<file path="src/rtl/ttc3_ctr_sequencer_if.sv">
// Block streams plus AES-CTR engine launch/result handshake around the session sequencer.
// master = sequencer side, slave = surrounding stream source/sink and engine.
interface ttc3_ctr_sequencer_if;
  localparam int unsigned BLK_W = 128;

  logic             in_valid;
  logic             in_ready;
  logic [BLK_W-1:0] in_data;
  logic             out_valid;
  logic             out_ready;
  logic [BLK_W-1:0] out_data;
  logic             aes_start;
  logic             aes_decrypt;
  logic [BLK_W-1:0] aes_key;
  logic [BLK_W-1:0] aes_plaintext;
  logic [BLK_W-1:0] aes_counter;
  logic             aes_done;
  logic             aes_busy;
  logic [BLK_W-1:0] aes_ciphertext;

  modport master (
    input  in_valid, in_data, out_ready, aes_done, aes_busy, aes_ciphertext,
    output in_ready, out_valid, out_data, aes_start, aes_decrypt, aes_key,
           aes_plaintext, aes_counter
  );

  modport slave (
    output in_valid, in_data, out_ready, aes_done, aes_busy, aes_ciphertext,
    input  in_ready, out_valid, out_data, aes_start, aes_decrypt, aes_key,
           aes_plaintext, aes_counter
  );
endinterface

</file>
<file path="src/rtl/ttc3_ctr_sequencer.sv">
// AES-CTR session sequencer: owns the session key and counter, launches one engine op per block,
// zeroizes all secrets at session end. Optional TTC3_CTR_WRAP_GUARD_EN stops a session on counter wrap.
module ttc3_ctr_sequencer #(
  parameter int unsigned CNT_W = 16
) (
  input  logic                 clock,
  input  logic                 reset,
  input  logic                 cfg_start,
  input  logic                 cfg_decrypt,
  input  logic [127:0]         cfg_key,
  input  logic [127:0]         cfg_iv,
  input  logic [CNT_W-1:0]     cfg_nblocks,
  input  logic                 cfg_abort,
  output logic                 sess_busy,
  output logic                 sess_done,
  output logic                 sess_err,
  ttc3_ctr_sequencer_if.master bus
);
  localparam int unsigned BLK_W    = 128;
  localparam int unsigned CTR_LO_W = 32;

  typedef enum logic [2:0] {
    S_IDLE, S_WAIT_IN, S_LAUNCH, S_WAIT_AES, S_EMIT, S_DRAIN, S_ZEROIZE
  } state_t;

  state_t           state_q, state_d;
  logic [BLK_W-1:0] key_q, ctr_q, in_buf_q, out_q, aes_key_q;
  logic [CNT_W-1:0] rem_q;
  logic             dec_q, aes_start_q, in_ready_q, out_valid_q;
  logic             in_hs, out_hs, err_set, start_acc, res_cap;

  assign start_acc = (state_q == S_IDLE) && cfg_start;
  assign res_cap   = (state_q == S_WAIT_AES) && bus.aes_done && !cfg_abort;

  // Abort suppresses both handshakes in its own cycle; never accept a block while the engine is busy.
  assign bus.in_ready      = in_ready_q & ~cfg_abort & ~bus.aes_busy;
  assign bus.out_valid     = out_valid_q & ~cfg_abort;
  assign bus.out_data      = out_q;
  assign bus.aes_start     = aes_start_q;
  assign bus.aes_decrypt   = dec_q;
  assign bus.aes_key       = aes_key_q;
  assign bus.aes_plaintext = in_buf_q;
  assign bus.aes_counter   = ctr_q;

  always_comb begin
    state_d = state_q;
    in_hs   = 1'b0;
    out_hs  = 1'b0;
    err_set = 1'b0;
    case (state_q)
      S_IDLE: begin
        if (cfg_start) state_d = (cfg_nblocks == '0) ? S_ZEROIZE : S_WAIT_IN;
      end
      S_WAIT_IN: begin
        if (cfg_abort) begin
          state_d = S_ZEROIZE;
          err_set = 1'b1;
        end else if (bus.in_valid && bus.in_ready) begin
          in_hs   = 1'b1;
          state_d = S_LAUNCH;
        end
      end
      S_LAUNCH: begin
        state_d = S_WAIT_AES;
        if (cfg_abort) begin
          state_d = S_ZEROIZE;
          err_set = 1'b1;
        end
      end
      S_WAIT_AES: begin
        // An abort coinciding with aes_done has nothing left to drain.
        if (cfg_abort) begin
          err_set = 1'b1;
          state_d = bus.aes_done ? S_ZEROIZE : S_DRAIN;
        end else if (bus.aes_done) begin
          state_d = S_EMIT;
        end
      end
      S_EMIT: begin
        if (cfg_abort) begin
          state_d = S_ZEROIZE;
          err_set = 1'b1;
        end else if (bus.out_ready) begin
          out_hs = 1'b1;
          if (rem_q == CNT_W'(1)) begin
            state_d = S_ZEROIZE;
`ifdef TTC3_CTR_WRAP_GUARD_EN
          end else if (&ctr_q[CTR_LO_W-1:0]) begin
            state_d = S_ZEROIZE;
            err_set = 1'b1;
`endif
          end else begin
            state_d = S_WAIT_IN;
          end
        end
      end
      S_DRAIN: begin
        if (bus.aes_done) state_d = S_ZEROIZE;
      end
      S_ZEROIZE: state_d = S_IDLE;
      default:   state_d = S_IDLE;
    endcase
  end

  always_ff @(posedge clock) begin
    if (reset) begin
      state_q     <= S_IDLE;
      key_q       <= '0;
      ctr_q       <= '0;
      in_buf_q    <= '0;
      out_q       <= '0;
      aes_key_q   <= '0;
      rem_q       <= '0;
      dec_q       <= 1'b0;
      aes_start_q <= 1'b0;
      in_ready_q  <= 1'b0;
      out_valid_q <= 1'b0;
      sess_busy   <= 1'b0;
      sess_done   <= 1'b0;
      sess_err    <= 1'b0;
    end else begin
      state_q     <= state_d;
      sess_busy   <= (state_d != S_IDLE);
      sess_done   <= (state_d == S_ZEROIZE);
      aes_start_q <= (state_d == S_LAUNCH);
      aes_key_q   <= (state_d == S_LAUNCH) ? key_q : '0;
      in_ready_q  <= (state_d == S_WAIT_IN);
      out_valid_q <= (state_d == S_EMIT);

      if (start_acc) begin
        key_q    <= cfg_key;
        ctr_q    <= cfg_iv;
        rem_q    <= cfg_nblocks;
        dec_q    <= cfg_decrypt;
        sess_err <= 1'b0;
      end else if (err_set) begin
        sess_err <= 1'b1;
      end

      if (in_hs)   in_buf_q <= bus.in_data;
      if (res_cap) out_q    <= bus.aes_ciphertext;

      // Standard CTR step: low word wraps, upper 96 bits fixed.
      if (out_hs) begin
        ctr_q[CTR_LO_W-1:0] <= ctr_q[CTR_LO_W-1:0] + CTR_LO_W'(1);
        rem_q               <= rem_q - CNT_W'(1);
      end

      if (state_q == S_ZEROIZE) begin
        key_q    <= '0;
        ctr_q    <= '0;
        in_buf_q <= '0;
        out_q    <= '0;
        rem_q    <= '0;
        dec_q    <= 1'b0;
      end
    end
  end
endmodule

</file>
<file path="src/flat_wrapper.sv">
// flat-port wrapper written by rule: the top's interface ports become plain ports
module ttc3_ctr_sequencer_flat 
#(
  parameter int unsigned CNT_W = 16
)
  (clock, reset, cfg_start, cfg_decrypt, cfg_key, cfg_iv, cfg_nblocks, cfg_abort, sess_busy, sess_done, sess_err, bus_in_valid, bus_in_data, bus_out_ready, bus_aes_done, bus_aes_busy, bus_aes_ciphertext, bus_in_ready, bus_out_valid, bus_out_data, bus_aes_start, bus_aes_decrypt, bus_aes_key, bus_aes_plaintext, bus_aes_counter);
  ttc3_ctr_sequencer_if bus_i ();
  input  logic clock;
  input  logic reset;
  input  logic cfg_start;
  input  logic cfg_decrypt;
  input  logic [127:0] cfg_key;
  input  logic [127:0] cfg_iv;
  input  logic [CNT_W-1:0] cfg_nblocks;
  input  logic cfg_abort;
  output logic sess_busy;
  output logic sess_done;
  output logic sess_err;
  input wire logic [$bits(bus_i.in_valid)-1:0] bus_in_valid;
  input wire logic [$bits(bus_i.in_data)-1:0] bus_in_data;
  input wire logic [$bits(bus_i.out_ready)-1:0] bus_out_ready;
  input wire logic [$bits(bus_i.aes_done)-1:0] bus_aes_done;
  input wire logic [$bits(bus_i.aes_busy)-1:0] bus_aes_busy;
  input wire logic [$bits(bus_i.aes_ciphertext)-1:0] bus_aes_ciphertext;
  output wire logic [$bits(bus_i.in_ready)-1:0] bus_in_ready;
  output wire logic [$bits(bus_i.out_valid)-1:0] bus_out_valid;
  output wire logic [$bits(bus_i.out_data)-1:0] bus_out_data;
  output wire logic [$bits(bus_i.aes_start)-1:0] bus_aes_start;
  output wire logic [$bits(bus_i.aes_decrypt)-1:0] bus_aes_decrypt;
  output wire logic [$bits(bus_i.aes_key)-1:0] bus_aes_key;
  output wire logic [$bits(bus_i.aes_plaintext)-1:0] bus_aes_plaintext;
  output wire logic [$bits(bus_i.aes_counter)-1:0] bus_aes_counter;
  assign bus_i.in_valid = bus_in_valid;
  assign bus_i.in_data = bus_in_data;
  assign bus_i.out_ready = bus_out_ready;
  assign bus_i.aes_done = bus_aes_done;
  assign bus_i.aes_busy = bus_aes_busy;
  assign bus_i.aes_ciphertext = bus_aes_ciphertext;
  assign bus_in_ready = bus_i.in_ready;
  assign bus_out_valid = bus_i.out_valid;
  assign bus_out_data = bus_i.out_data;
  assign bus_aes_start = bus_i.aes_start;
  assign bus_aes_decrypt = bus_i.aes_decrypt;
  assign bus_aes_key = bus_i.aes_key;
  assign bus_aes_plaintext = bus_i.aes_plaintext;
  assign bus_aes_counter = bus_i.aes_counter;
  ttc3_ctr_sequencer #(.CNT_W(CNT_W)) u_core (.clock(clock), .reset(reset), .cfg_start(cfg_start), .cfg_decrypt(cfg_decrypt), .cfg_key(cfg_key), .cfg_iv(cfg_iv), .cfg_nblocks(cfg_nblocks), .cfg_abort(cfg_abort), .sess_busy(sess_busy), .sess_done(sess_done), .sess_err(sess_err), .bus(bus_i));
endmodule
</file>
<file path="config.mk">
export PLATFORM = ihp-sg13g2
export DESIGN_NAME = ttc3_ctr_sequencer_flat
export DESIGN_NICKNAME = d
export VERILOG_FILES = /design/src/rtl/ttc3_ctr_sequencer_if.sv /design/src/rtl/ttc3_ctr_sequencer.sv /design/src/flat_wrapper.sv
export SDC_FILE = /design/constraint.sdc
export NUM_CORES = 1
export LEC_CHECK = 0
export ABC_AREA = 1
export BUFFER_PORTS_ARGS = -buffer_cell sg13g2_buf_2
export CAP_MARGIN = 30
export CORE_ASPECT_RATIO = 1.25
export CORE_MARGIN = 22
export CORE_UTILIZATION = 33
export DETAILED_ROUTE_END_ITERATION = 10
export PLACE_DENSITY_LB_ADDON = 0.08
export SYNTH_ARGS = -nofsm -noshare
export SYNTH_HDL_FRONTEND = slang
export SYNTH_SLANG_ARGS = --single-unit
export TNS_END_PERCENT = 20
</file>
<file path="constraint.sdc">
create_clock -name clock -period 3.45 [get_ports clock]
set_input_delay 0.345 -clock clock [delete_from_list [all_inputs] [get_ports clock]]
set_output_delay 0.345 -clock clock [all_outputs]
set_load 0.01 [all_outputs]
</file>
* Word-level counts from Yosys, hierarchy flattened *
Index checks and enable logic that the tools add are counted.

storage, ports and cells
  flip-flop bits (word level) = 666
  bits in latches = 0
  RAM bits = 0
  ROM bits = 0
  memories kept = 0

operators by class
  add/subtract/negate cells = 2
  multiply operators = 0
  divide/modulo/power cells = 0
  order comparisons = 0
  equality and inequality tests = 11
  shift-type cells = 0
  mux-type cells = 25
  bitwise operators = 6
  reduce and logical (&&, ||, !) cells = 13

operators with widths
  operator                                               number
  2-to-1 mux 32 bit                                      2
  2-to-1 mux 3 bit                                       11
  adder 32 x 1 -> 32 bit (second input constant)         1
  2-to-1 mux 16 bit                                      2
  case mux 3 bit (6 select lines)                        1
  equality test 16 x 1 -> 1 bit (second input constant)  1
  logical NOT 16 bit                                     1
  subtractor 16 x 1 -> 16 bit (second input constant)    1
  equality test 3 bit (second input constant)            5
  equality test 3 x 2 -> 1 bit (second input constant)   3
  2-to-1 mux 1 bit                                       8
  equality test 3 x 1 -> 1 bit (second input constant)   2
  OR reduction 2 bit                                     3
  logical AND 1 bit                                      4
  OR reduction 4 bit                                     1
  bitwise AND 1 bit                                      3
  logical NOT 3 bit                                      1
  NOT 1 bit                                              3
  nonzero test 3 bit                                     1
  2-to-1 mux 2 bit                                       1
  nonzero test 2 bit                                     1
  logical NOT 1 bit                                      1

* Logic depth before layout (Yosys ltp) *
Gate-level depths: netlist (run 1).

  word-level depth = 10
  depth in mapped cells = 20
  gate-level depth less buffers = 17

* Worst setup path after synthesis (run 1) *
OpenSTA, ideal clock, no wires.

  path kind = register -> register
  start point = register u_core.ctr_q[1] (netlist: u_core.bus.aes_counter[1])
  end point = register u_core.ctr_q[31] (netlist: u_core.bus.aes_counter[31])
  arrival = 2145 ps
  required time = 3324 ps
  path slack = 1179 ps
  stages on the path, launching flop included = 21
  path through = dfrbpq_1 nand2_2 nor3_2 nand4_1 buf_4 nor3_2 nand4_1 nor3_2 nand4_1 buf_4 nor3_2 nand4_1 nor3_2 nand3_1 buf_4 nor3_2 nand2_1 nand2_1 nand3_1 nand2_2 a21oi_2

between the ends
  longest elaborated chain between the ends = 2

RTL lines
  item                               RTL line                   RTL
  from (decl)                        ttc3_ctr_sequencer.sv:27   logic [BLK_W-1:0] key_q, ctr_q, in_buf_q, out_q, aes_key_q;
  from (signal assigned)             ttc3_ctr_sequencer.sv:132  ctr_q <= cfg_iv;
  from (signal, indexed assignment)  ttc3_ctr_sequencer.sv:145  ctr_q[CTR_LO_W-1:0] <= ctr_q[CTR_LO_W-1:0] + CTR_LO_W'(1);
  adder 32 x 1 -> 32 bit             ttc3_ctr_sequencer.sv:145
  2-to-1 mux 32 bit                  ttc3_ctr_sequencer.sv:144  if (out_hs) begin

Every way passes these cells.
A chain may end at the register's enable or synchronous reset.

* Worst setup path in the final report (run 1) *
Same ends and word-level chain as after synthesis.

==> flow_results.xml, run 1 <==
<?xml version="1.0" encoding="UTF-8"?>
<metrics>
  <group name="run_status">
    <metric name="status" unit="">complete, but fails checks</metric>
    <metric name="failing_checks" unit="">fanout limit</metric>
  </group>
  <group name="synthesis">
    <metric name="avgSynthCellArea" unit="µm²">17.6</metric>
    <metric name="postSynthCellCount" unit="">2834</metric>
    <metric name="synth_top_cells_by_area" unit="">dfrbpq_1, a21oi_1, o21ai_1, inv_1, buf_1</metric>
    <metric name="synth-seq-cells" unit="">666</metric>
    <metric name="synth.largest_area_cell" unit="">dfrbpq_1</metric>
    <metric name="syn_area" unit="µm²">49900</metric>
    <metric name="synth_seq_area_share" unit="">0.654</metric>
    <metric name="synth_top_cell_area_share" unit="">0.654</metric>
    <metric name="ys_warn_count" unit="">1</metric>
    <metric name="unique_cell_type_count_in_the_yosys_netlist" unit="">29</metric>
  </group>
  <group name="cts">
    <metric name="cts.sink_count" unit="">666</metric>
    <metric name="ctsLongestPathBuffers" unit="">3</metric>
    <metric name="cts_hold_buffers" unit="">0</metric>
    <metric name="ctsHtreeMaxLevel" unit="">4</metric>
    <metric name="clk-insertion-delay-late" unit="ns">0.36</metric>
    <metric name="clock_tree_root_driver_cell" unit="">buf_16</metric>
    <metric name="cts_setup_buffers" unit="">0</metric>
    <metric name="cts-buffers-inserted" unit="">101</metric>
    <metric name="clock_tree_from_tritoncts" unit="">done</metric>
    <metric name="post_cts_resize_count" unit="">0</metric>
    <metric name="clkTransAtPathRegs" unit="ns">0.03</metric>
  </group>
  <group name="power">
    <metric name="vdd_ir_drop_max" unit="mV">6.06</metric>
    <metric name="power_per_cell_area" unit="nW/µm²">333</metric>
    <metric name="leakagePower" unit="µW">5.34</metric>
  </group>
  <group name="placement">
    <metric name="post-place-ws" unit="ns">0.572</metric>
    <metric name="gpl.final_weighted_congestion" unit="">0.643</metric>
    <metric name="buffer_ports.inserted" unit="">1055</metric>
    <metric name="detailedPlacementHpwl" unit="µm">130000</metric>
    <metric name="post_dp_cell_area" unit="µm²">64800</metric>
  </group>
  <group name="routing">
    <metric name="routedWlPerCell" unit="µm">32.2</metric>
    <metric name="dr.first_iter.drc_count" unit="">1211</metric>
    <metric name="route.detailed.drc" unit="">0</metric>
    <metric name="routed-via-count" unit="">23900</metric>
    <metric name="routed_via_density" unit="">5.05</metric>
    <metric name="finalWirelength" unit="µm">153000</metric>
    <metric name="drtAntennaViolNets" unit="">0</metric>
    <metric name="1st_pass_router_iterations" unit="">5</metric>
  </group>
  <group name="timing">
    <metric name="timing_worst_slew_pin_value" unit="ns">0.465</metric>
    <metric name="hold_slack" unit="ns">0.153</metric>
    <metric name="setup-violations-final" unit="">0</metric>
    <metric name="timing.fmax" unit="GHz">0.349</metric>
    <metric name="timing.clock.skew" unit="ns">0.0111</metric>
    <metric name="slew_limit_headroom" unit="">0.815</metric>
    <metric name="fin_crit_sh" unit="">0.830</metric>
    <metric name="finalSetupTns" unit="ns">0</metric>
    <metric name="final.setup.worst_slack" unit="ns">0.586</metric>
    <metric name="drv_fanout" unit="">1</metric>
    <metric name="hold_viol" unit="">0</metric>
    <metric name="report.final.slew_viol_count" unit="">0</metric>
    <metric name="finalWorstPathRequiredPeriod" unit="ns">2.86</metric>
    <metric name="grt_setup_unrepaired" unit="">false</metric>
  </group>
  <group name="critical_path">
    <metric name="cell_type_group_with_the_largest_total_delay_on_the_critical_path" unit="">simple AND/OR/NAND/NOR gates</metric>
    <metric name="critPathKind" unit="">reg2reg</metric>
    <metric name="critical_path.max_fanout" unit="">5</metric>
    <metric name="cp.required" unit="ns">3.68</metric>
    <metric name="timing.critical_path.from_type" unit="">register</metric>
    <metric name="crit_top_cell" unit="">nor3_2</metric>
    <metric name="r2r_cells" unit="">17</metric>
    <metric name="critical-path-max-stage-delay" unit="ns">0.27</metric>
    <metric name="path_cells" unit="">nand2_2 -&gt; nor3_2 -&gt; nand4_1 -&gt; nor3_2 -&gt; nand4_1 -&gt; nor3_2 -&gt; nand4_1 -&gt; nor3_2 -&gt; nand4_1 -&gt; nor3_2 -&gt; nand3_1 -&gt; nor3_2 -&gt; nand2_1 -&gt; nand2_1 -&gt; nand3_1 -&gt; nand2_2 -&gt; a21oi_2</metric>
    <metric name="crit_slowest_cell" unit="">nand4_1</metric>
    <metric name="path_buf_inv" unit="">0</metric>
    <metric name="worstSetupPathDepth" unit="">17</metric>
    <metric name="cp-end-kind" unit="">register</metric>
    <metric name="critPathArrivalTime" unit="ns">3.09</metric>
  </group>
  <group name="global_route">
    <metric name="grt_pass1_vias" unit="">25200</metric>
    <metric name="antenna_violations_before_repair" unit="">8</metric>
    <metric name="overflow" unit="">0</metric>
    <metric name="grt_start_max_net_pins" unit="">17</metric>
    <metric name="groute.usage.overall" unit="">0.103</metric>
    <metric name="grt_pass1_wl" unit="µm">210000</metric>
  </group>
  <group name="floorplan">
    <metric name="die_area" unit="µm²">188000</metric>
    <metric name="initial_utilization" unit="">0.333</metric>
    <metric name="core-area" unit="µm²">150000</metric>
    <metric name="die_width" unit="µm">392</metric>
    <metric name="fp.dieH" unit="µm">479</metric>
    <metric name="rows" unit="">114</metric>
    <metric name="well_tap_count" unit="">0</metric>
    <metric name="top_level_port_count" unit="">1056</metric>
  </group>
  <group name="hold_path">
    <metric name="hold_path_class" unit="">in2reg</metric>
    <metric name="timing.hold.worst_path_depth" unit="">3</metric>
  </group>
  <group name="cells_and_area">
    <metric name="fin_area" unit="µm²">69900</metric>
    <metric name="n_fill_cell" unit="">9114</metric>
    <metric name="post_route_cells_drive_above_1_share" unit="">0.250</metric>
    <metric name="layout.cells.most_common_list" unit="">buf_2, dfrbpq_1, tiehi</metric>
    <metric name="insertedDiodeCount" unit="">0</metric>
    <metric name="post-route-util" unit="">0.467</metric>
    <metric name="syn_to_final_growth" unit="%">40.2</metric>
    <metric name="final_common_cell" unit="">buf_2</metric>
    <metric name="fin_nets" unit="">5270</metric>
  </group>
  <group name="run">
    <metric name="timing.max_cap.violations" unit="">0</metric>
  </group>
</metrics>
[metrics by stage]
stage / cells / power, µW
6_report: 4744 / 23300
5_1_grt: 4744 / 24200
4_1_cts: 4744 / 23400
3_5_place_dp: 4630 / 16100
3_3_place_gp: 4630 / 16100
2_1_floorplan: 3499 / 14600
[kinds of logic (layout without fill, tap and decap cells)]
family	after synthesis	in the layout	share of synthesized area
buf+inv	757	2002	0.0920
flops	666	666	0.654
compound gates	1096	1096	0.202
other cells	1	666	0.000145
simple gates	305	305	0.0491
xor+xnor	9	9	0.00262
[worst reg2reg max path, delay by kind of cell (launching register included)]
kind / cells / stage delay, ns
AOI/OAI and AO/OA: 1 / 0.05
and+or+nand+nor: 16 / 2.49
DFF: 1 / 0.20
[power by group]
group | switching, µW | internal, µW
combinational | 2250 | 1230
sequential | 362 | 12200
clock | 2420 | 4790
total | 5030 | 18200
[cell type report]
cell class,count,area [µm²],share of cell area
multi-input cells,1410,12700,0.181
inverters,545,2970,0.0425
tie cells,666,4830,0.0691
repair buffers,1343,11700,0.167
clock buffers,114,5170,0.0739
flip-flops and latches,666,32600,0.466
[registers in the layout, summed over array words and instances, names as in the netlist]
name,count
u_core.bus.aes_start,1
u_core.sess_busy,1
u_core.rem_q,16
u_core.in_ready_q,1
u_core.bus.out_data,128
u_core.key_q,128
u_core.sess_done,1
u_core.bus.aes_counter,128
u_core.out_valid_q,1
u_core.bus.aes_plaintext,128
u_core.state_q,3
u_core.bus.aes_decrypt,1
u_core.sess_err,1
u_core.bus.aes_key,128
[synth_stat cells]
cell type	number
dfrbpq_1	666
inv_1	542
a21oi_1	531
o21ai_1	521
buf_1	205
nor2_1	177
nand2_1	52
a22oi_1	22
nand3_1	18
a21o_1	14
nor3_1	14
nand4_1	8
nor2b_1	8
a221oi_1	7
nand2b_1	6
nor3_2	6
xnor2_1	6
nor4_1	5
buf_4	4
buf_8	3
inv_2	3
nand3b_1	3
xor2_1	3
and2_1	2
and3_1	2
nand2_2	2
or4_1	2
a21oi_2	1
tiehi	1
[worst paths after layout]
path / start / endpoint / slack, ns
max: u_core.bus.aes_counter[1]$_SDFFE_PP0P_ / u_core.bus.aes_counter[31]$_SDFFE_PP0P_ / 0.59
min: cfg_iv[71] / u_core.bus.aes_counter[71]$_SDFFE_PP0P_ / 0.15
max reg2reg: u_core.bus.aes_counter[1]$_SDFFE_PP0P_ / u_core.bus.aes_counter[31]$_SDFFE_PP0P_ / 0.59
min reg2reg: u_core.key_q[48]$_SDFFE_PP0P_ / u_core.bus.aes_key[48]$_SDFF_PP0_ / 0.26
[per-layer routing]
| layer | GRT usage | vias to the layer above | part of all wire | wire, µm |
|---|---|---|---|---|
| Metal5 | 0 | - | 0.00067 | 103 |
| Metal4 | 0.000313 | 20 | 0.018 | 2810 |
| Metal3 | 0.178 | 288 | 0.48 | 73000 |
| Metal2 | 0.240 | 10800 | 0.50 | 77100 |
| Metal1 | - | 12800 | - | - |
Note: power is estimated with default switching activity, not from simulation.
==> inputs of run 2 (changes only) <==
clock period = 2.5 ns   (was 3.45 ns; I/O delays follow)
==> flow_results.xml, run 2 (synthesis results as in run 1) <==
<?xml version="1.0" encoding="UTF-8"?>
<metrics>
  <group name="placement">
    <metric name="detailedPlacementHpwl" unit="µm">130000</metric>
    <metric name="buffer_ports.inserted" unit="">1055</metric>
    <metric name="dp.cells" unit="">4665</metric>
    <metric name="gpl.final_weighted_congestion" unit="">0.654</metric>
  </group>
  <group name="routing">
    <metric name="wl_metal4" unit="µm">3440</metric>
    <metric name="route.detailed.drc" unit="">0</metric>
    <metric name="1st_pass_router_iterations" unit="">5</metric>
    <metric name="highest_layer" unit="">Metal5</metric>
    <metric name="wl_metal2" unit="µm">80000</metric>
    <metric name="drtAntennaViolNets" unit="">0</metric>
    <metric name="dr.first_iter.drc_count" unit="">1125</metric>
    <metric name="finalWirelength" unit="µm">155000</metric>
    <metric name="routed_via_density" unit="">4.96</metric>
    <metric name="routedWlPerCell" unit="µm">31.0</metric>
    <metric name="metal3_wirelength" unit="µm">71300</metric>
    <metric name="routed-via-count" unit="">24700</metric>
  </group>
  <group name="hold_path">
    <metric name="hold_path_class" unit="">in2reg</metric>
    <metric name="hold_start" unit="">bus_in_data[81]</metric>
    <metric name="capture_endpoint_of_the_worst_hold_path" unit="">u_core.bus.aes_plaintext[81]$_SDFFE_PP0P_</metric>
    <metric name="timing.hold.worst_path_depth" unit="">3</metric>
  </group>
  <group name="floorplan">
    <metric name="die_area" unit="µm²">188000</metric>
    <metric name="fp.dieH" unit="µm">479</metric>
    <metric name="core-area" unit="µm²">150000</metric>
    <metric name="well_tap_count" unit="">0</metric>
    <metric name="initial_utilization" unit="">0.333</metric>
    <metric name="rows" unit="">114</metric>
    <metric name="die_width" unit="µm">392</metric>
    <metric name="top_level_port_count" unit="">1056</metric>
  </group>
  <group name="timing">
    <metric name="setup-violations-final" unit="">0</metric>
    <metric name="report.final.slew_viol_count" unit="">0</metric>
    <metric name="finalWorstPathRequiredPeriod" unit="ns">2.35</metric>
    <metric name="fin_crit_sh" unit="">0.939</metric>
    <metric name="slew_limit_headroom" unit="">0.770</metric>
    <metric name="timing.fmax" unit="GHz">0.426</metric>
    <metric name="timing_worst_slew_pin_value" unit="ns">0.576</metric>
    <metric name="hold_slack" unit="ns">0.0730</metric>
    <metric name="grt_setup_unrepaired" unit="">true</metric>
    <metric name="hold_viol" unit="">0</metric>
    <metric name="drv_fanout" unit="">1</metric>
    <metric name="timing.clock.skew" unit="ns">0.0135</metric>
  </group>
  <group name="global_route">
    <metric name="grt_pass1_vias" unit="">25900</metric>
    <metric name="grt_pass1_wl" unit="µm">213000</metric>
    <metric name="overflow" unit="">0</metric>
    <metric name="grt_start_max_net_pins" unit="">17</metric>
    <metric name="antenna_violations_before_repair" unit="">2</metric>
    <metric name="groute.usage.overall" unit="">0.105</metric>
  </group>
  <group name="critical_path">
    <metric name="reg2reg_setup_slack" unit="ns">0.15</metric>
    <metric name="r2r_end" unit="">u_core.bus.aes_counter[29]$_SDFFE_PP0P_</metric>
    <metric name="critPathKind" unit="">reg2reg</metric>
    <metric name="timing.critical_path.from_type" unit="">register</metric>
    <metric name="cp.required" unit="ns">2.73</metric>
    <metric name="crit-reg2reg-launch" unit="">u_core.bus.aes_counter[1]$_SDFFE_PP0P_</metric>
    <metric name="critical_path.max_fanout" unit="">4</metric>
    <metric name="cp-end-kind" unit="">register</metric>
    <metric name="critPathArrivalTime" unit="ns">2.57</metric>
    <metric name="r2r_cells" unit="">18</metric>
    <metric name="worst_setup_path_startpoint" unit="">u_core.bus.aes_counter[1]$_SDFFE_PP0P_</metric>
  </group>
  <group name="power">
    <metric name="vdd_ir_drop_max" unit="mV">17.5</metric>
    <metric name="share_seq_of_total_power" unit="">0.536</metric>
    <metric name="cellInternalPower" unit="µW">25400</metric>
    <metric name="total_power" unit="µW">32400</metric>
    <metric name="power_per_cell_area" unit="nW/µm²">440</metric>
    <metric name="switching_share" unit="">0.216</metric>
    <metric name="clock_power_share" unit="">0.307</metric>
    <metric name="p_comb_frac" unit="">0.156</metric>
    <metric name="p_sw" unit="µW">6970</metric>
    <metric name="leakagePower" unit="µW">5.21</metric>
  </group>
  <group name="cts">
    <metric name="cts-buffers-inserted" unit="">101</metric>
    <metric name="ctsLongestPathBuffers" unit="">3</metric>
    <metric name="ctsHtreeMaxLevel" unit="">4</metric>
    <metric name="clock_tree_from_tritoncts" unit="">done</metric>
    <metric name="clk-insertion-delay-late" unit="ns">0.36</metric>
    <metric name="clock_tree_root_driver_cell" unit="">buf_16</metric>
    <metric name="cts.sink_count" unit="">666</metric>
    <metric name="clkTransAtPathRegs" unit="ns">0.03</metric>
  </group>
  <group name="run_status">
    <metric name="failing_checks" unit="">fanout limit</metric>
    <metric name="status" unit="">complete, but fails checks</metric>
  </group>
  <group name="cells_and_area">
    <metric name="layout.cells.most_common_list" unit="">buf_2, dfrbpq_1, tiehi</metric>
    <metric name="insertedDiodeCount" unit="">0</metric>
    <metric name="fin_nets" unit="">5510</metric>
    <metric name="syn_to_final_growth" unit="%">47.5</metric>
    <metric name="post_route_cells_drive_above_1_share" unit="">0.242</metric>
    <metric name="post-route-util" unit="">0.491</metric>
    <metric name="n_fill_cell" unit="">8805</metric>
    <metric name="final_common_cell" unit="">buf_2</metric>
    <metric name="final_cells" unit="">4984</metric>
  </group>
  <group name="run">
    <metric name="timing.max_cap.violations" unit="">0</metric>
  </group>
</metrics>
==> run 2: metal layers <==
layer | global-route usage | vias to the layer above
Metal1 | - | 13300
Metal2 | 0.249 | 11100
Metal3 | 0.174 | 343
Metal4 | 0.00186 | 7
Metal5 | 0 | -
==> run 2: layout make-up <==
cell class              instances  area [µm²]  area share
clock buffers                 114        5170      0.0703
inverters                     545        2970      0.0404
multi-input cells            1410       12700       0.172
flip-flops and latches        666       32600       0.443
tie cells                     666        4830      0.0657
repair buffers               1583       15300       0.208
==> run 2: stage by stage <==
stage          setup TNS [ns]  worst slack [ns]  cell area (µm²)
2_1_floorplan               0             0.229            54700
3_3_place_gp                0            0.0624            65100
3_5_place_dp                0            0.0512            65100
4_1_cts                     0            0.0340            73500
5_1_grt                -0.194           -0.0785            73600
6_report                    0             0.153            73600
==> run 2: timing repair <==
item / in CTS / in global routing
endpoints found under the hold margin: 200 / 3
hold buffers: 200 / 3
endpoints found under the setup margin: 0 / 5
resized for setup: 0 / 1
setup buffers: 0 / 2
==> run 2: power groups by stage <==
stage / sequential, µW / clock, µW / combinational (µW)
6_report: 17400 / 9940 / 5060
5_1_grt: 17500 / 10500 / 5680
4_1_cts: 17400 / 10100 / 5080
3_5_place_dp: 17500 / 0 / 4860
3_3_place_gp: 17400 / 0 / 4840
2_1_floorplan: 17500 / 0 / 2610
==> run 2: how the worst max path moves through the flow <==
stage	end	slack [ns]	cells after the start
2_1_floorplan	u_core.bus.aes_counter[31]$_SDFFE_PP0P_	0.23	20
3_3_place_gp	u_core.bus.aes_counter[29]$_SDFFE_PP0P_	0.06	17
3_5_place_dp	u_core.bus.aes_counter[29]$_SDFFE_PP0P_	0.05	17
4_1_cts	u_core.bus.aes_counter[29]$_SDFFE_PP0P_	0.03	17
5_1_grt	u_core.bus.aes_counter[29]$_SDFFE_PP0P_	-0.08	18
6_report	u_core.bus.aes_counter[29]$_SDFFE_PP0P_	0.15	18
==> run 2: critical path, stage by stage, from the launching register on <==
cell and delay [ns]:
dfrbpq_1 0.20, nand2_2 0.08, nor3_2 0.09, nand4_1 0.11, buf_2 0.11, nor3_2 0.12, nand4_1 0.16, nor3_2 0.14
nand4_1 0.17, nor3_2 0.11, nand4_1 0.18, nor3_2 0.12, nand3_1 0.15, buf_2 0.13, nor2_1 0.08, nor2_1 0.05
o21ai_1 0.09, nand2b_1 0.07, a21oi_1 0.06
==> inputs of run 3 (changes only) <==
ABC_AREA = not set   (was 1)
==> flow_results.xml, run 3 <==
<?xml version="1.0" encoding="UTF-8"?>
<metrics>
  <group name="floorplan">
    <metric name="top_level_port_count" unit="">1056</metric>
    <metric name="die_area" unit="µm²">193000</metric>
    <metric name="fp.dieH" unit="µm">485</metric>
    <metric name="initial_utilization" unit="">0.332</metric>
    <metric name="well_tap_count" unit="">0</metric>
    <metric name="core-area" unit="µm²">155000</metric>
    <metric name="rows" unit="">116</metric>
    <metric name="die_width" unit="µm">397</metric>
  </group>
  <group name="timing">
    <metric name="slew_limit_headroom" unit="">0.769</metric>
    <metric name="timing_worst_slew_pin_value" unit="ns">0.578</metric>
    <metric name="grt_setup_unrepaired" unit="">false</metric>
    <metric name="drv_fanout" unit="">1</metric>
    <metric name="finalSetupTns" unit="ns">0</metric>
    <metric name="finalWorstPathRequiredPeriod" unit="ns">1.81</metric>
    <metric name="setup-violations-final" unit="">0</metric>
    <metric name="hold_viol" unit="">0</metric>
    <metric name="timing.fmax" unit="GHz">0.553</metric>
    <metric name="hold_slack" unit="ns">0.0705</metric>
    <metric name="fin_crit_sh" unit="">0.723</metric>
    <metric name="timing.clock.skew" unit="ns">0.00850</metric>
    <metric name="report.final.slew_viol_count" unit="">0</metric>
  </group>
  <group name="cells_and_area">
    <metric name="post-route-util" unit="">0.486</metric>
    <metric name="fin_nets" unit="">5557</metric>
    <metric name="post_route_cells_drive_above_1_share" unit="">0.243</metric>
    <metric name="layout.cells.most_common_list" unit="">buf_2, nand2_1, dfrbpq_1, tiehi, a21oi_1</metric>
    <metric name="syn_to_final_growth" unit="%">46.2</metric>
    <metric name="final_cells" unit="">5031</metric>
    <metric name="insertedDiodeCount" unit="">0</metric>
    <metric name="final_common_cell" unit="">buf_2</metric>
  </group>
  <group name="critical_path">
    <metric name="path_buf_inv" unit="">5</metric>
    <metric name="cp-end-kind" unit="">register</metric>
    <metric name="path_cells" unit="">buf_1 -&gt; nor2b_1 -&gt; a21o_1 -&gt; buf_8 -&gt; buf_8 -&gt; buf_1 -&gt; buf_1 -&gt; a21oi_1</metric>
    <metric name="timing.critical_path.from_type" unit="">register</metric>
    <metric name="r2r_cells" unit="">8</metric>
    <metric name="critical_path.max_fanout" unit="">8</metric>
    <metric name="crit_top_cell" unit="">buf_1</metric>
    <metric name="cell_type_group_with_the_largest_total_delay_on_the_critical_path" unit="">buffers and inverters</metric>
    <metric name="critPathKind" unit="">reg2reg</metric>
    <metric name="critPathArrivalTime" unit="ns">2.03</metric>
    <metric name="critical-path-max-stage-delay" unit="ns">0.34</metric>
    <metric name="reg2reg_setup_slack" unit="ns">0.69</metric>
    <metric name="crit-reg2reg-launch" unit="">u_core.state_q[1]$_SDFF_PP0_</metric>
    <metric name="r2r_end" unit="">u_core.bus.aes_plaintext[11]$_SDFFE_PP0P_</metric>
    <metric name="crit_slowest_cell" unit="">a21o_1</metric>
    <metric name="cp.required" unit="ns">2.73</metric>
    <metric name="worstSetupPathDepth" unit="">8</metric>
  </group>
  <group name="routing">
    <metric name="routed_via_density" unit="">5.14</metric>
    <metric name="finalWirelength" unit="µm">165000</metric>
    <metric name="dr.first_iter.drc_count" unit="">1329</metric>
    <metric name="1st_pass_router_iterations" unit="">4</metric>
    <metric name="drtAntennaViolNets" unit="">0</metric>
    <metric name="routed-via-count" unit="">25800</metric>
    <metric name="route.detailed.drc" unit="">0</metric>
    <metric name="routedWlPerCell" unit="µm">32.8</metric>
  </group>
  <group name="hold_path">
    <metric name="timing.hold.worst_path_depth" unit="">3</metric>
    <metric name="hold_start" unit="">bus_in_data[69]</metric>
    <metric name="hold_path_class" unit="">in2reg</metric>
    <metric name="capture_endpoint_of_the_worst_hold_path" unit="">u_core.bus.aes_plaintext[69]$_SDFFE_PP0P_</metric>
  </group>
  <group name="synthesis">
    <metric name="unique_cell_type_count_in_the_yosys_netlist" unit="">34</metric>
    <metric name="synth.largest_area_cell" unit="">dfrbpq_1</metric>
    <metric name="synth_top_cells_by_area" unit="">dfrbpq_1, nand2_1, a21oi_1, buf_2, and2_1</metric>
    <metric name="postSynthCellCount" unit="">2864</metric>
    <metric name="ys_warn_count" unit="">1</metric>
    <metric name="synthFlopType" unit="">dfrbpq_1</metric>
    <metric name="synth_top_cell_area_share" unit="">0.635</metric>
    <metric name="syn_area" unit="µm²">51400</metric>
    <metric name="synth.most_common_cell" unit="">nand2_1</metric>
    <metric name="synth-seq-cells" unit="">666</metric>
    <metric name="avgSynthCellArea" unit="µm²">17.9</metric>
    <metric name="post_synth_most_frequent_cells" unit="">nand2_1, dfrbpq_1, a21oi_1</metric>
    <metric name="synth_seq_area_share" unit="">0.635</metric>
  </group>
  <group name="placement">
    <metric name="dp.cells" unit="">4670</metric>
    <metric name="detailedPlacementHpwl" unit="µm">138000</metric>
    <metric name="gpl.final_weighted_congestion" unit="">0.646</metric>
    <metric name="buffer_ports.inserted" unit="">1055</metric>
  </group>
  <group name="global_route">
    <metric name="grt_start_max_net_pins" unit="">17</metric>
    <metric name="grt_pass1_wl" unit="µm">229000</metric>
    <metric name="groute.usage.overall" unit="">0.108</metric>
    <metric name="overflow" unit="">0</metric>
    <metric name="grt_pass1_vias" unit="">26900</metric>
    <metric name="antenna_violations_before_repair" unit="">0</metric>
  </group>
  <group name="cts">
    <metric name="ctsLongestPathBuffers" unit="">3</metric>
    <metric name="clock_tree_root_driver_cell" unit="">buf_16</metric>
    <metric name="clk-insertion-delay-late" unit="ns">0.35</metric>
    <metric name="clkTransAtPathRegs" unit="ns">0.03</metric>
    <metric name="cts-buffers-inserted" unit="">101</metric>
    <metric name="clock_tree_from_tritoncts" unit="">done</metric>
    <metric name="cts.sink_count" unit="">666</metric>
    <metric name="post_cts_resize_count" unit="">0</metric>
    <metric name="ctsHtreeMaxLevel" unit="">4</metric>
  </group>
  <group name="run_status">
    <metric name="status" unit="">complete, but fails checks</metric>
    <metric name="failing_checks" unit="">fanout limit</metric>
  </group>
  <group name="power">
    <metric name="leakagePower" unit="µW">5.42</metric>
    <metric name="power_per_cell_area" unit="nW/µm²">364</metric>
    <metric name="vdd_ir_drop_max" unit="mV">11.8</metric>
  </group>
  <group name="run">
    <metric name="timing.max_cap.violations" unit="">0</metric>
  </group>
</metrics>
[run 3: repair_timing]
action	in CTS	in global routing
endpoints found under the hold margin	224	23
hold buffers	224	23
setup endpoints to repair	0	0
setup buffers	0	0
[run 3: report_power, final]
group | internal [µW] | total, µW | switching, µW
sequential | 15100 | 15200 | 176
combinational | 963 | 2180 | 1220
clock | 6610 | 9980 | 3360
[run 3: cell families after synthesis]
family / Yosys count / synth area share
compound gates: 605 / 0.110
xor+xnor: 2 / 0.000565
buf+inv: 274 / 0.0529
flops: 666 / 0.635
mux: 5 / 0.00176
other cells: 1 / 0.000141
simple gates: 1311 / 0.200
[run 3: worst max path at each step]
stage                                                  from                                   endpoint  slack (ns)
finish                         u_core.state_q[1]$_SDFF_PP0_  u_core.bus.aes_plaintext[11]$_SDFFE_PP0P_        0.69
global placement                                  cfg_abort       u_core.bus.out_data[45]$_SDFFE_PP0P_        0.39
CTS                            u_core.state_q[1]$_SDFF_PP0_   u_core.bus.aes_counter[126]$_SDFFE_PP0P_        0.60
floorplan           u_core.bus.aes_counter[13]$_SDFFE_PP0P_    u_core.bus.aes_counter[26]$_SDFFE_PP0P_        1.13
global route                   u_core.state_q[2]$_SDFF_PP0_       u_core.bus.out_data[24]$_SDFFE_PP0P_        0.45
detailed placement                                cfg_abort       u_core.bus.out_data[24]$_SDFFE_PP0P_        0.42
[run 3: cell type report]
class	instances	area, µm²
repair buffers	1642	16400
tie cells	666	4830
fillers	9162	79500
multi-input cells	1923	16100
clock buffers	114	5170
inverters	20	109
flip-flops and latches	666	32600
[run 3: worst reg2reg max path: cells and delay by family, from the launching register on]
| family | cells | stage delay [ns] |
|---|---|---|
| AOI/OAI and AO/OA | 2 | 0.41 |
| DFF | 1 | 0.20 |
| and+or+nand+nor | 1 | 0.22 |
| buffers and inverters | 5 | 0.85 |
[run 3: metrics by stage]
| stage | total power, µW | cell area (µm²) | setup WS (ns) |
|---|---|---|---|
| 2_1_floorplan | 16300 | 56200 | 1.13 |
| 3_3_place_gp | 17300 | 65900 | 0.390 |
| 3_5_place_dp | 17300 | 66000 | 0.417 |
| 4_1_cts | 27500 | 74800 | 0.600 |
| 5_1_grt | 28200 | 75200 | 0.453 |
| 6_report | 27400 | 75200 | 0.693 |
[run 3: per-layer routing]
| layer | wire length, µm | vias up | global-route usage |
|---|---|---|---|
| Metal1 | - | 13600 | - |
| Metal2 | 89000 | 11900 | 0.270 |
| Metal3 | 72300 | 434 | 0.171 |
| Metal4 | 3820 | 4 | 0.00196 |
| Metal5 | 20 | - | 0 |
